**src/rtl/syscall_pkg.sv**
```systemverilog
// Shared definitions for the syscall console: seven-segment glyphs and debouncer states.
package syscall_pkg;

  typedef enum logic [1:0] {
    WAIT_RELEASE,
    IDLE,
    PRESSED
  } db_state_t;

  localparam logic [7:0] SEG_BLANK = 8'hFF;

  // Active-low {dp,g,f,e,d,c,b,a}; dp off in every entry, b and d lowercase
  localparam logic [7:0] HEX_GLYPH [16] = '{
    8'hC0, 8'hF9, 8'hA4, 8'hB0, 8'h99, 8'h92, 8'h82, 8'hF8,
    8'h80, 8'h90, 8'h88, 8'h83, 8'hC6, 8'hA1, 8'h86, 8'h8E
  };

  function automatic logic [7:0] hex_glyph(input logic [3:0] nibble);
    return HEX_GLYPH[nibble];
  endfunction

endpackage

```
**src/rtl/button_debouncer.sv**
```systemverilog
// Synchronizes and debounces the continue button; raises a one-cycle pressEvent per accepted press.
module button_debouncer
  import syscall_pkg::*;
#(
  parameter int unsigned DEBOUNCE_CYCLES = 1000000
) (
  input  logic clock,
  input  logic reset,
  input  logic button,
  output logic pressEvent
);

  localparam int unsigned CW = $clog2(DEBOUNCE_CYCLES);

  logic          r_sync1;
  logic          r_sync2;
  db_state_t     r_state;
  db_state_t     w_next;
  logic [CW-1:0] r_cnt;
  logic [CW-1:0] w_cnt_next;

  // Synchronizer resets high so a button held through reset reads as still pressed
  always_ff @(posedge clock or posedge reset) begin
    if (reset) begin
      r_sync1 <= 1'b1;
      r_sync2 <= 1'b1;
    end else begin
      r_sync1 <= button;
      r_sync2 <= r_sync1;
    end
  end

  always_ff @(posedge clock or posedge reset) begin
    if (reset) begin
      r_state <= WAIT_RELEASE;
      r_cnt   <= '0;
    end else begin
      r_state <= w_next;
      r_cnt   <= w_cnt_next;
    end
  end

  always_comb begin
    w_next     = r_state;
    w_cnt_next = '0;
    pressEvent = 1'b0;
    unique case (r_state)
      WAIT_RELEASE: begin
        if (!r_sync2) begin
          if (r_cnt == CW'(DEBOUNCE_CYCLES - 1)) w_next = IDLE;
          else w_cnt_next = r_cnt + CW'(1);
        end
      end
      IDLE: begin
        if (r_sync2) begin
          if (r_cnt == CW'(DEBOUNCE_CYCLES - 1)) w_next = PRESSED;
          else w_cnt_next = r_cnt + CW'(1);
        end
      end
      PRESSED: begin
        pressEvent = 1'b1;
        w_next     = WAIT_RELEASE;
      end
      default: w_next = WAIT_RELEASE;
    endcase
  end

endmodule

```
**src/rtl/syscall_console.sv**
```systemverilog
// Board-side syscall console: hex print display on a scanned seven-segment array and debounced continue pulse.
module syscall_console
  import syscall_pkg::*;
#(
  parameter int unsigned DIGITS          = 8,
  parameter int unsigned SCAN_PERIOD     = 100000,
  parameter int unsigned DEBOUNCE_CYCLES = 1000000
) (
  input  logic              clock,
  input  logic              reset,
  input  logic [31:0]       syscallOutput,
  input  logic              printStrobe,
  input  logic              halted,
  input  logic              continueButton,
  output logic              continuePulse,
  output logic [DIGITS-1:0] anodes,
  output logic [7:0]        segments,
  output logic [15:0]       printCount
);

  localparam int unsigned SW = $clog2(SCAN_PERIOD);
  localparam int unsigned DW = (DIGITS > 1) ? $clog2(DIGITS) : 1;

  logic [31:0]       r_value;
  logic [15:0]       r_count;
  logic [SW-1:0]     r_scan;
  logic [DW-1:0]     r_digit;
  logic [DIGITS-1:0] r_anodes;
  logic [7:0]        r_segments;
  logic              r_pulse;
  logic              w_press;
  logic [3:0]        w_nibble;
  logic              w_dp_on;
  logic [DIGITS-1:0] w_onehot;

  button_debouncer #(
    .DEBOUNCE_CYCLES(DEBOUNCE_CYCLES)
  ) u_debouncer (
    .clock     (clock),
    .reset     (reset),
    .button    (continueButton),
    .pressEvent(w_press)
  );

  always_comb begin
    w_nibble = 4'(r_value >> {r_digit, 2'b00});
    w_dp_on  = halted && (r_digit == '0);
    w_onehot = DIGITS'(1) << r_digit;
  end

  always_ff @(posedge clock or posedge reset) begin
    if (reset) begin
      r_value <= '0;
      r_count <= '0;
    end else if (printStrobe) begin
      r_value <= syscallOutput;
      r_count <= r_count + 16'd1;
    end
  end

  always_ff @(posedge clock or posedge reset) begin
    if (reset) begin
      r_scan  <= '0;
      r_digit <= '0;
    end else if (r_scan == SW'(SCAN_PERIOD - 1)) begin
      r_scan  <= '0;
      r_digit <= (r_digit == DW'(DIGITS - 1)) ? '0 : r_digit + DW'(1);
    end else begin
      r_scan <= r_scan + SW'(1);
    end
  end

  // Outputs are registered from the current index so anodes and segments change together
  always_ff @(posedge clock or posedge reset) begin
    if (reset) begin
      r_anodes   <= '1;
      r_segments <= SEG_BLANK;
      r_pulse    <= 1'b0;
    end else begin
      r_anodes   <= ~w_onehot;
      r_segments <= hex_glyph(w_nibble) & {~w_dp_on, 7'h7F};
      r_pulse    <= w_press & halted;
    end
  end

  assign anodes        = r_anodes;
  assign segments      = r_segments;
  assign printCount    = r_count;
  assign continuePulse = r_pulse;

endmodule

```
**config.mk**
```make
export PLATFORM = ihp-sg13g2
export DESIGN_NAME = syscall_console
export DESIGN_NICKNAME = d
export VERILOG_FILES = /design/src/rtl/syscall_pkg.sv /design/src/rtl/button_debouncer.sv /design/src/rtl/syscall_console.sv
export SDC_FILE = /design/constraint.sdc
export NUM_CORES = 1
export LEC_CHECK = 0
export BUFFER_PORTS_ARGS = -buffer_cell sg13g2_buf_2
export CORE_AREA = 18 18 170 173
export DETAILED_ROUTE_END_ITERATION = 6
export DIE_AREA = 0 0 188 191
export MAX_ROUTING_LAYER = Metal4
export SETUP_SLACK_MARGIN = 0.4
export SYNTH_ARGS = -nofsm -noshare
export SYNTH_HDL_FRONTEND = slang
export SYNTH_HIERARCHICAL = 1
export SYNTH_SLANG_ARGS = --single-unit
export TNS_END_PERCENT = 50
```
**constraint.sdc**
```tcl
create_clock -name clock -period 3.05 [get_ports clock]
set_input_delay 0.61 -clock clock [delete_from_list [all_inputs] [get_ports clock]]
set_output_delay 0.61 -clock clock [all_outputs]
set_load 0.005 [all_outputs]
```
==> results of run 1 <==
## cells in the mapped netlist, drive strengths merged, types with 9 or more instances
cell type    n
dfrbpq     109
nand2       20
mux2        47
nor2        33
nand4        9
xnor2       36
nor3        17
inv         38
buf         19
nor4        10
xor2        12
and4        10
nand3       13
## metrics by stage
stage	setup slack (ns)	instances	cell area [sq um]	hold WS [ns]	power, W
4_1_cts	1.47	525	10500	0.206	0.00351
6_report	1.47	525	10500	0.204	0.00348
5_1_grt	1.29	525	10500	0.216	0.00360
2_1_floorplan	0.761	420	9050	0.184	0.00222
3_3_place_gp	1.32	505	9700	0.195	0.00232
3_5_place_dp	1.30	505	9700	0.196	0.00233
## critical path, stage by stage (launching register included)
cell      delay, ns
dfrbpq_1       0.27
buf_1          0.21
buf_1          0.18
mux2_1         0.19
mux4_1         0.21
nand2_2        0.05
buf_1          0.16
o21ai_1        0.10
a22oi_1        0.09
## per-layer routing
layer / GRT usage, % / part of all wire [%] / up-vias
Metal1: - / - / 1730
Metal2: 14.6 / 57 / 1409
Metal3: 8.14 / 42 / 26
Metal4: 0 / 0.60 / 0
Metal5: - / 0 / -
## logic make-up (layout without fill, tap and decap cells)
kind of cell | Yosys count | count (layout)
compound gates | 15 | 15
xor+xnor | 48 | 48
buf+inv | 57 | 162
flops | 109 | 109
mux | 54 | 54
simple gates | 137 | 137
## placed cells by master, fill, tap and decap left out, types with 12 or more instances in the layout
cell type    n
buf_1       35
nand2_1     19
xor2_1      12
nand3_1     13
nor3_1      17
inv_1       41
xnor2_1     36
mux2_1      47
buf_2       69
nor2_1      33
buf_16      16
dfrbpq_1   109
## registers in the layout, indices dropped and copies added, names as in the netlist
signal / count
printCount: 16
u_debouncer/r_sync1: 1
anodes: 8
r_digit: 3
r_scan: 17
continuePulse: 1
r_value: 32
u_debouncer/r_state: 2
segments: 8
u_debouncer/r_sync2: 1
u_debouncer/r_cnt: 20
## power breakdown
| group | switching (W) | total [W] | internal [W] |
|---|---|---|---|
| Clock | 0.000389 | 0.00118 | 0.000787 |
| Combinational | 0.0000905 | 0.000208 | 0.000117 |
| Sequential | 0.0000564 | 0.00210 | 0.00204 |
| Total | 0.000536 | 0.00348 | 0.00295 |
## worst max-delay path by stage
stage / cells after the start / slack, ns / startpoint / to
after floorplan: 1 / 0.76 / reset / anodes[0]
after global placement: 6 / 1.32 / printStrobe / printCount[15]
after detailed placement: 6 / 1.30 / printStrobe / printCount[15]
after CTS: 4 / 1.47 / u_debouncer/r_cnt[0] / u_debouncer/r_cnt[18]
after global routing: 4 / 1.29 / u_debouncer/r_cnt[0] / u_debouncer/r_cnt[18]
final: 8 / 1.47 / r_digit[2] / segments[5]
## final cells by class
type / instances / share of cell area [%]
multi-input combinational: 254 / 31.3
sequential: 109 / 51.0
timing repair buffer: 104 / 8.41
clock inverter: 3 / 0.156
clock buffer: 17 / 7.16
inverter: 38 / 1.98
==> out/results.ini, run 1 <==
[clock_network]
cts_tree = built
clk_pin_slew_ns = 0.03
cts.repair.resized = 0
clk_path_buf_depth = 2
cts_root_buffer = buf_8
h-tree-depth = 4
clk_latency_ns = 0.30
ctsHoldBuffers = 0
postCtsSetupRepairBufs = 0
clock_sink_count = 109
cts_buffers = 17

[global_route]
antenna_found_initial = 0
track_usage_pct = 7.62
grt_pass1_wl_um = 22500
grt_max_degree = 17
gr-total-overflow = 0
grt_pass1_vias = 3354

[synthesis]
yosys.area_share.simple_pct = 14.3
ys_seq_area_share_pct = 59.0
syn_area_sq_um = 9050
syn_avg_cell_area_sq_um = 21.5
syn_nets = 457
synth_top_cell_area_share_pct = 59.0
synth_comb_area_leader = simple AND/OR/NAND/NOR gates
ys_ff_latch = 109
synth.area.top_cells = dfrbpq_1 59%, mux2_1 9.4%, xnor2_1 5.8%
yosys-mux-area-fraction_pct = 12.4
synth-xor-area-share_pct = 7.70
synthCells = 420
synth_compound_area_share_pct = 1.82
yosysTopAreaCell = dfrbpq_1
synth_warnings = 4
synth_ff_type = dfrbpq_1
yosys.cell_types.count = 32

[cells_and_area]
fillers = 1288
fin_util_pct = 45.6
area_growth_pct = 15.7
final_nets = 561
regArea_sq_um = 5340
multi_input_area_sq_um = 3270
diodes = 0
drive_above_1_share_pct = 18.1

[worst_setup_path]
cp-end-kind = flop
crit_path_start_kind = flop
crit_arrival_ns = 1.75
required_ns = 3.22
regToRegStartpoint = r_digit[2]
critPathKind = reg -> reg
r2r_end = segments[5]
reg2reg_depth = 8
ff2ff_setup_slack_ns = 1.47
crit_fanout = 8

[die]
rows = 40
die_area_sq_um = 35900
die_width_um = 188
ios = 70
fp.dieH_um = 191
nWellTaps = 0
start_util_pct = 39.4
core_area_sq_um = 22900

[timing]
timing.final.crit_share_pct = 51.8
finalSetupTns_ns = 0
clock_skew_ns = 0.00422
finalMaxSlewViolations = 0
drv_fanout = 1
min_period_ns = 1.58
max_slew_margin_pct = 81.5
worstMarginPinSlew_ns = 0.463
fmax_mhz = 633
setup_viol = 0
rsz0062_at_grt = no
hold_viol = 0

[routing]
dr.first_iter.drc_count = 182
drtPass1Iterations = 4
wl_metal4_um = 84
routed-wl-metal3_um = 5970
wl_metal2_um = 8020
routed_wl_um = 14100
drcViolationCount = 0
dr_total_vias = 3165
drtAntennaViolNets = 0
wl_per_cell_um = 26.8
vias_per_cell = 6.03

[placed_design]
place_congestion = 0.642
io_buffers = 69
dp_hpwl_um = 10900

[pwr]
p_per_area_nw_per_um2 = 333
ir_drop_mv = 2.68
power.leakage_nw = 851

[run_status]
violations = max-fanout violations
status = complete, but fails checks

[hold_path]
whs_path_depth = 0
worst_hold_path.endpoint = u_debouncer/r_sync2
min_from = u_debouncer/r_sync1
hp-class = reg -> reg

[flow_run]
max_cap_violations = 0

(Power assumes the default switching activity.)
==> inputs of run 2 (changes only) <==
ABC_AREA = 1   (was not set)
CORE_AREA = 18 18 166 169   (was 18 18 170 173)
DIE_AREA = 0 0 184 187   (was 0 0 188 191)
clock period = 1.3 ns   (was 3.05 ns; I/O delays follow)
==> out/results.ini, run 2 <==
[run_status]
status = complete, but fails checks  ; unchanged
violations = max-fanout violations, negative setup slack  ; was max-fanout violations

[clock_network]
clk_pin_slew_ns = 0.03  ; about the same
cts_tree = built  ; unchanged
cts_buffers = 17  ; unchanged
h-tree-depth = 4  ; unchanged
clk_path_buf_depth = 2  ; unchanged
cts_root_buffer = buf_8  ; unchanged
clk_latency_ns = 0.30  ; about the same
clock_sink_count = 109  ; unchanged
ctsHoldBuffers = 0  ; unchanged

[timing]
setup_viol = 13  ; was 0
finalMaxSlewViolations = 0  ; unchanged
rsz0062_at_grt = yes  ; was no
drv_fanout = 1  ; unchanged
min_period_ns = 1.48  ; was 1.58 ns
clock_skew_ns = 0.00567  ; was 0.00422 ns
fin_ws_ns = -0.178  ; was 1.47 ns
hold_viol = 0  ; unchanged
max_slew_margin_pct = 90.8  ; was 81.5%
fmax_mhz = 676  ; was 633 MHz
timing.final.crit_share_pct = 114  ; was 51.8%
worstMarginPinSlew_ns = 0.231  ; was 0.463 ns
finalHoldWorstSlack_ns = 0.0741  ; was 0.204 ns

[pwr]
p_per_area_nw_per_um2 = 726  ; was 333 nW/um^2
total_power_w = 0.00848  ; was 0.00348 W
cellInternalPower_w = 0.00711  ; was 0.00295 W
swShare_pct = 16.2  ; was 15.4%
comb_power_share_pct = 9.1  ; was 6.0%
ir_drop_mv = 15.1  ; was 2.68 mV
power.leakage_nw = 708  ; was 851 nW
net-switching-power_w = 0.00138  ; was 0.000536 W
power.share.clock_pct = 32.9  ; was 33.8%
seqPwrFrac_pct = 58.0  ; was 60.2%

[routing]
drcViolationCount = 0  ; unchanged
drtPass1Iterations = 4  ; unchanged
dr_total_vias = 3730  ; was 3165
routed_wl_um = 16100  ; was 14100 um
dr.first_iter.drc_count = 149  ; was 182
drtAntennaViolNets = 0  ; unchanged
vias_per_cell = 5.46  ; was 6.03
wl_per_cell_um = 23.5  ; was 26.8 um

[die]
nWellTaps = 0  ; unchanged
die_area_sq_um = 34400  ; was 35900 sq um
rows = 39  ; was 40
fp.dieH_um = 187  ; was 191 um
start_util_pct = 39.6  ; was 39.4%
ios = 70  ; unchanged
die_width_um = 184  ; was 188 um
core_area_sq_um = 21700  ; was 22900 sq um

[synthesis]
ys_ff_latch = 109  ; unchanged
syn_avg_cell_area_sq_um = 18.9  ; was 21.5 sq um
yosys.cell_types.count = 27  ; was 32
synth_top_cell_area_share_pct = 62.1  ; was 59.0%
yosysMostFrequentCell = dfrbpq_1  ; unchanged
ys_seq_area_share_pct = 62.1  ; was 59.0%
syn_area_sq_um = 8600  ; was 9050 sq um
synthCells = 456  ; was 420
synth_common_cells = 109 x dfrbpq_1, 71 x inv_1, 61 x nor2_1  ; was 109 x dfrbpq_1, 47 x mux2_1, 38 x inv_1
synth.area.top_cells = dfrbpq_1 62%, mux2_1 6.7%, nor2_1 5.1%  ; was dfrbpq_1 59%, mux2_1 9.4%, xnor2_1 5.8%
syn_nets = 493  ; was 457
yosysTopAreaCell = dfrbpq_1  ; unchanged
synth_ff_type = dfrbpq_1  ; unchanged
synth_warnings = 4  ; unchanged

[global_route]
grt_max_degree = 17  ; unchanged
grt_pass1_vias = 3955  ; was 3354
gr-total-overflow = 0  ; unchanged
grt_use_metal2_pct = 16.0  ; was 14.6%
metal4_usage_pct = 0  ; unchanged
use_metal3_pct = 10.1  ; was 8.14%
antenna_found_initial = 0  ; unchanged
track_usage_pct = 8.84  ; was 7.62%
grt_pass1_wl_um = 24900  ; was 22500 um
busiest_layer = Metal2  ; unchanged

[worst_setup_path]
required_ns = 1.48  ; was 3.22 ns
crit_path_start_kind = flop  ; unchanged
ff2ff_setup_slack_ns = -0.18  ; was 1.47 ns
crit_arrival_ns = 1.66  ; was 1.75 ns
crit_fanout = 4  ; was 8
cp-end-kind = flop  ; unchanged
critPathKind = reg -> reg  ; unchanged

[cells_and_area]
top_regs = r_value: 32 flops, u_debouncer/r_cnt: 20 flops, r_scan: 17 flops  ; unchanged
largest_reg_flops = 32  ; unchanged
fin_util_pct = 53.8  ; was 45.6%
area_growth_pct = 35.7  ; was 15.7%
diodes = 0  ; unchanged
mostFrequentLayoutCell = buf_1  ; was dfrbpq_1
final_cells = 683  ; was 525
final_nets = 719  ; was 561
final_cell_mix = 103 x buf_1, 96 x buf_2, 90 x dfrbpq_1  ; was 109 x dfrbpq_1, 69 x buf_2, 47 x mux2_1
top_register = r_value  ; unchanged
drive_above_1_share_pct = 35.7  ; was 18.1%

[hold_path]
hp-class = in -> reg  ; was reg -> reg

[flow_run]
max_cap_violations = 0  ; unchanged

[placed_design]
dp_hpwl_um = 11400  ; was 10900 um
io_buffers = 69  ; unchanged
place_inst = 595  ; was 505
place_congestion = 0.612  ; was 0.642

==> run 2: changes by cell type in the layout (fill, tap and decap cells not counted), sizes merged, moves of 8 or more <==
cell	change
buf	+109
nor4	-8
nand2	+17
and4	-10
a21oi	+12
nor2	+29
xnor2	-20
inv	+33
a22oi	+10
nor3	+14
mux2	-15
==> run 2: per-layer routing <==
layer   vias to the layer above  wire [um]
Metal1                     2029          -
Metal2                     1664       8870
Metal3                       37       7020
Metal4                        0        170
Metal5                        -          0
==> run 2: timing repair <==
| item | CTS | global route |
|---|---|---|
| setup buffers | 51 | 17 |
| setup endpoints to repair | 58 | 75 |
| resized for setup | 103 | 53 |
| pin swaps | 27 | 28 |
==> run 2: per-stage QoR <==
| stage | setup TNS [ns] | instance area, sq um | setup slack, ns |
|---|---|---|---|
| 6_report | -1.85 | 11700 | -0.178 |
| 5_1_grt | -3.83 | 11700 | -0.299 |
| 4_1_cts | -1.04 | 11300 | -0.146 |
| 3_5_place_dp | -0.632 | 9790 | -0.143 |
| 3_3_place_gp | -0.259 | 9790 | -0.0907 |
| 2_1_floorplan | -1.49 | 8610 | -0.263 |
==> run 2: kinds of logic after synthesis <==
logic type	Yosys count	share of synthesized area, %
buf+inv	77	5.00
compound gates	38	4.34
simple gates	176	17.8
mux	32	6.75
flops	109	62.1
xor+xnor	24	4.05
==> run 2: path summary, 6_finish.rpt <==
path / start / to / cells after the start
worst max-delay path: u_debouncer/r_cnt[0] / u_debouncer/r_cnt[14] / 18
worst min-delay path: continueButton / u_debouncer/r_sync1 / 2
worst max register to register: u_debouncer/r_cnt[0] / u_debouncer/r_cnt[14] / 18
worst min register to register: u_debouncer/r_sync1 / u_debouncer/r_sync2 / 0
max in group asynchronous: reset / u_debouncer/r_cnt[14] / 3
min in group asynchronous: reset / r_value[29] / 2
==> run 2: final cells by class <==
cell class | instances | area [sq um]
flip-flops and latches | 109 | 5370
clock inverters | 3 | 16.3
fillers | 1187 | 10000
repair buffers | 213 | 1960
multi-input cells | 270 | 3130
inverters | 71 | 446
clock buffers | 17 | 749
==> run 2: critical path: stages (launching register included) <==
cell,delay [ns]
dfrbpq_2,0.19
nand2_2,0.06
nor3_2,0.09
buf_1,0.10
buf_1,0.07
buf_1,0.06
buf_1,0.06
buf_1,0.07
buf_1,0.08
buf_2,0.08
nand2_2,0.05
inv_2,0.04
nand2_2,0.06
inv_2,0.05
nand2_2,0.06
inv_2,0.06
nor2_2,0.06
inv_2,0.07
nor3_1,0.05
==> run 2: power groups by stage <==
stage | logic [W] | registers, W | clock network [W]
floorplan | 0.000284 | 0.00492 | 0
global placement | 0.000572 | 0.00493 | 0
detailed placement | 0.000583 | 0.00493 | 0
CTS | 0.000671 | 0.00490 | 0.00284
global route | 0.000853 | 0.00494 | 0.00296
finish | 0.000771 | 0.00492 | 0.00279
==> inputs of run 3 (changes only) <==
--- a/config.mk
+++ b/config.mk
@@ -12,3 +12,2 @@
 export DIE_AREA = 0 0 184 187
-export MAX_ROUTING_LAYER = Metal4
 export SETUP_SLACK_MARGIN = 0.4
==> constraint.sdc (replaced) <==
create_clock -name clock -period 1.3 [get_ports clock]
set_input_delay 0.065 -clock clock [delete_from_list [all_inputs] [get_ports clock]]
set_output_delay 0.065 -clock clock [all_outputs]
set_load 0.005 [all_outputs]
==> out/results.ini, run 3 (same netlist as run 2, synthesis figures left out) <==
[placed_design]
place_inst = 593  ; was 595
io_buffers = 69  ; unchanged
place_congestion = 0.491  ; was 0.612
dp_hpwl_um = 11600  ; was 11400 um

[run_status]
status = complete, but fails checks  ; unchanged
violations = max-fanout violations, negative setup slack  ; unchanged

[timing]
finalHoldWorstSlack_ns = 0.0469  ; was 0.0741 ns
max_slew_margin_pct = 90.7  ; was 90.8%
finalMaxSlewViolations = 0  ; unchanged
timing.final.crit_share_pct = 110  ; was 114%
drv_fanout = 1  ; unchanged
worstMarginPinSlew_ns = 0.234  ; was 0.231 ns
clock_skew_ns = 0.0101  ; was 0.00567 ns
setup_viol = 8  ; was 13
fin_ws_ns = -0.136  ; was -0.178 ns
finalSetupTns_ns = -0.671  ; was -1.85 ns
rsz0062_at_grt = yes  ; unchanged
hold_viol = 0  ; unchanged
min_period_ns = 1.44  ; was 1.48 ns
fmax_mhz = 696  ; was 676 MHz

[clock_network]
clk_path_buf_depth = 2  ; unchanged
clock_sink_count = 109  ; unchanged
clk_pin_slew_ns = 0.03  ; about the same
cts_buffers = 17  ; unchanged
cts_root_buffer = buf_8  ; unchanged
cts_tree = built  ; unchanged
h-tree-depth = 4  ; unchanged
clk_latency_ns = 0.30  ; about the same

[global_route]
grt_pass1_vias = 3953  ; was 3955
antenna_found_initial = 0  ; unchanged
grt_pass1_wl_um = 24900  ; about the same
gr-total-overflow = 0  ; unchanged
track_usage_pct = 6.33  ; was 8.84%
grt_max_degree = 17  ; unchanged

[worst_setup_path]
critPathKind = reg -> reg  ; unchanged
crit_path_cell_trace = nand2_2 -> nor3_2 -> nand4_1 -> nor3_2 -> nand3_1 -> nor3_2 -> nand3_1 -> nor3_2 -> and2_1 -> nor2_1 -> nor2_2  ; was nand2_2 -> nor3_2 -> buf_1 -> buf_1 -> buf_1 -> buf_1 -> buf_1 -> buf_1 -> buf_2 -> nand2_2 -> inv_2 -> nand2_2 -> inv_2 -> nand2_2 -> inv_2 -> nor2_2 -> inv_2 -> nor3_1
required_ns = 1.48  ; about the same
reg2reg_depth = 11  ; was 18
critPathSlowestCell = dfrbpq_1  ; was dfrbpq_2
crit_fanout = 5  ; was 4
critical-path-max-stage-delay_ns = 0.19  ; about the same
crit_arrival_ns = 1.62  ; was 1.66 ns
cp_top_family = simple AND/OR/NAND/NOR gates  ; was buffers and inverters
crit_path_frequent_cell = nor3_2  ; was buf_1
timing.critical_path.buf_inv = 0  ; was 11
cp-end-kind = flop  ; unchanged
crit_path_start_kind = flop  ; unchanged
critical_path_depth = 11  ; was 18

[pwr]
power.leakage_nw = 700  ; was 708 nW
net-switching-power_w = 0.00137  ; was 0.00138 W
power.share.clock_pct = 32.7  ; was 32.9%
seqPwrFrac_pct = 58.1  ; was 58.0%
swShare_pct = 16.2  ; about the same
ir_drop_mv = 58.4  ; was 15.1 mV
p_per_area_nw_per_um2 = 708  ; was 726 nW/um^2
total_power_w = 0.00847  ; was 0.00848 W
comb_power_share_pct = 9.2  ; was 9.1%
cellInternalPower_w = 0.00710  ; was 0.00711 W

[cells_and_area]
diodes = 0  ; unchanged
top_register = r_value  ; unchanged
top_regs = r_value: 32 flops, u_debouncer/r_cnt: 20 flops, r_scan: 17 flops  ; unchanged
drive_above_1_share_pct = 31.4  ; was 35.7%
mostFrequentLayoutCell = dfrbpq_1  ; was buf_1
fillers = 1163  ; was 1187
largest_reg_flops = 32  ; unchanged
final_nets = 736  ; was 719
fin_util_pct = 55.0  ; was 53.8%
final_cell_mix = 99 x dfrbpq_1, 94 x buf_1, 92 x buf_2  ; was 103 x buf_1, 96 x buf_2, 90 x dfrbpq_1
final_cells = 700  ; was 683
area_growth_pct = 39.0  ; was 35.7%

[routing]
dr_total_vias = 3841  ; was 3730
drtPass1Iterations = 4  ; unchanged
drtAntennaViolNets = 0  ; unchanged
dr.first_iter.drc_count = 156  ; was 149
vias_per_cell = 5.49  ; was 5.46
routed_wl_um = 16100  ; about the same
wl_per_cell_um = 23.1  ; was 23.5 um
drcViolationCount = 0  ; unchanged

[flow_run]
max_cap_violations = 0  ; unchanged

[hold_path]
hp-class = in -> reg  ; unchanged
whs_path_depth = 3  ; was 2

[die]
die_width_um = 184  ; unchanged
start_util_pct = 39.6  ; unchanged
core_area_sq_um = 21700  ; unchanged
rows = 39  ; unchanged
ios = 70  ; unchanged
fp.dieH_um = 187  ; unchanged
nWellTaps = 0  ; unchanged
die_area_sq_um = 34400  ; unchanged

[run 3: final cells by class]
class                   count  area (sq um)  area share [%]
flip-flops and latches    109          5360            44.8
multi-input cells         270          3100            26.0
repair buffers            230          2280            19.1
clock buffers              17           749            6.27
inverters                  71           446            3.73
clock inverters             3          16.3           0.137
[run 3: metal layers]
metal	GRT usage [%]	routed length, um	vias to the layer above
Metal1	-	-	2079
Metal2	16.6	9000	1702
Metal5	0	0	-
Metal4	0	288	0
Metal3	9.56	6860	60
[run 3: final timing paths]
kind	startpoint	endpoint	slack (ns)
hold / removal	printStrobe	printCount[2]	0.05
setup reg to reg	u_debouncer/r_cnt[0]	u_debouncer/r_cnt[18]	-0.14
setup / recovery	u_debouncer/r_cnt[0]	u_debouncer/r_cnt[18]	-0.14
min in group asynchronous	reset	segments[7]	0.39
hold reg to reg	u_debouncer/r_sync1	u_debouncer/r_sync2	0.20
max in group asynchronous	reset	anodes[5]	0.45
[run 3: metrics by stage]
| stage | setup slack, ns | instance area (sq um) |
|---|---|---|
| finish | -0.136 | 12000 |
| global route | -0.261 | 12000 |
| CTS | -0.152 | 11600 |
| detailed placement | -0.140 | 9730 |
| global placement | -0.108 | 9730 |
| floorplan | -0.263 | 8610 |
[run 3: power by group through the flow]
stage | clock network (W) | logic (W) | registers [W]
5_1_grt | 0.00295 | 0.000850 | 0.00494
4_1_cts | 0.00282 | 0.000729 | 0.00491
2_1_floorplan | 0 | 0.000284 | 0.00492
3_5_place_dp | 0 | 0.000573 | 0.00494
6_report | 0.00277 | 0.000778 | 0.00492
3_3_place_gp | 0 | 0.000563 | 0.00493
[run 3: timing repair]
action,CTS,global route
hold buffers,36,0
setup buffers,29,22
hold endpoints to repair,40,0
gates resized for setup,90,43
setup endpoints to repair,48,67
pin swaps,31,23
[run 3: worst min-delay path, cell delays in order]
cell and delay [ns]:
buf_2 0.08, nand3_1 0.08, xnor2_1 0.07
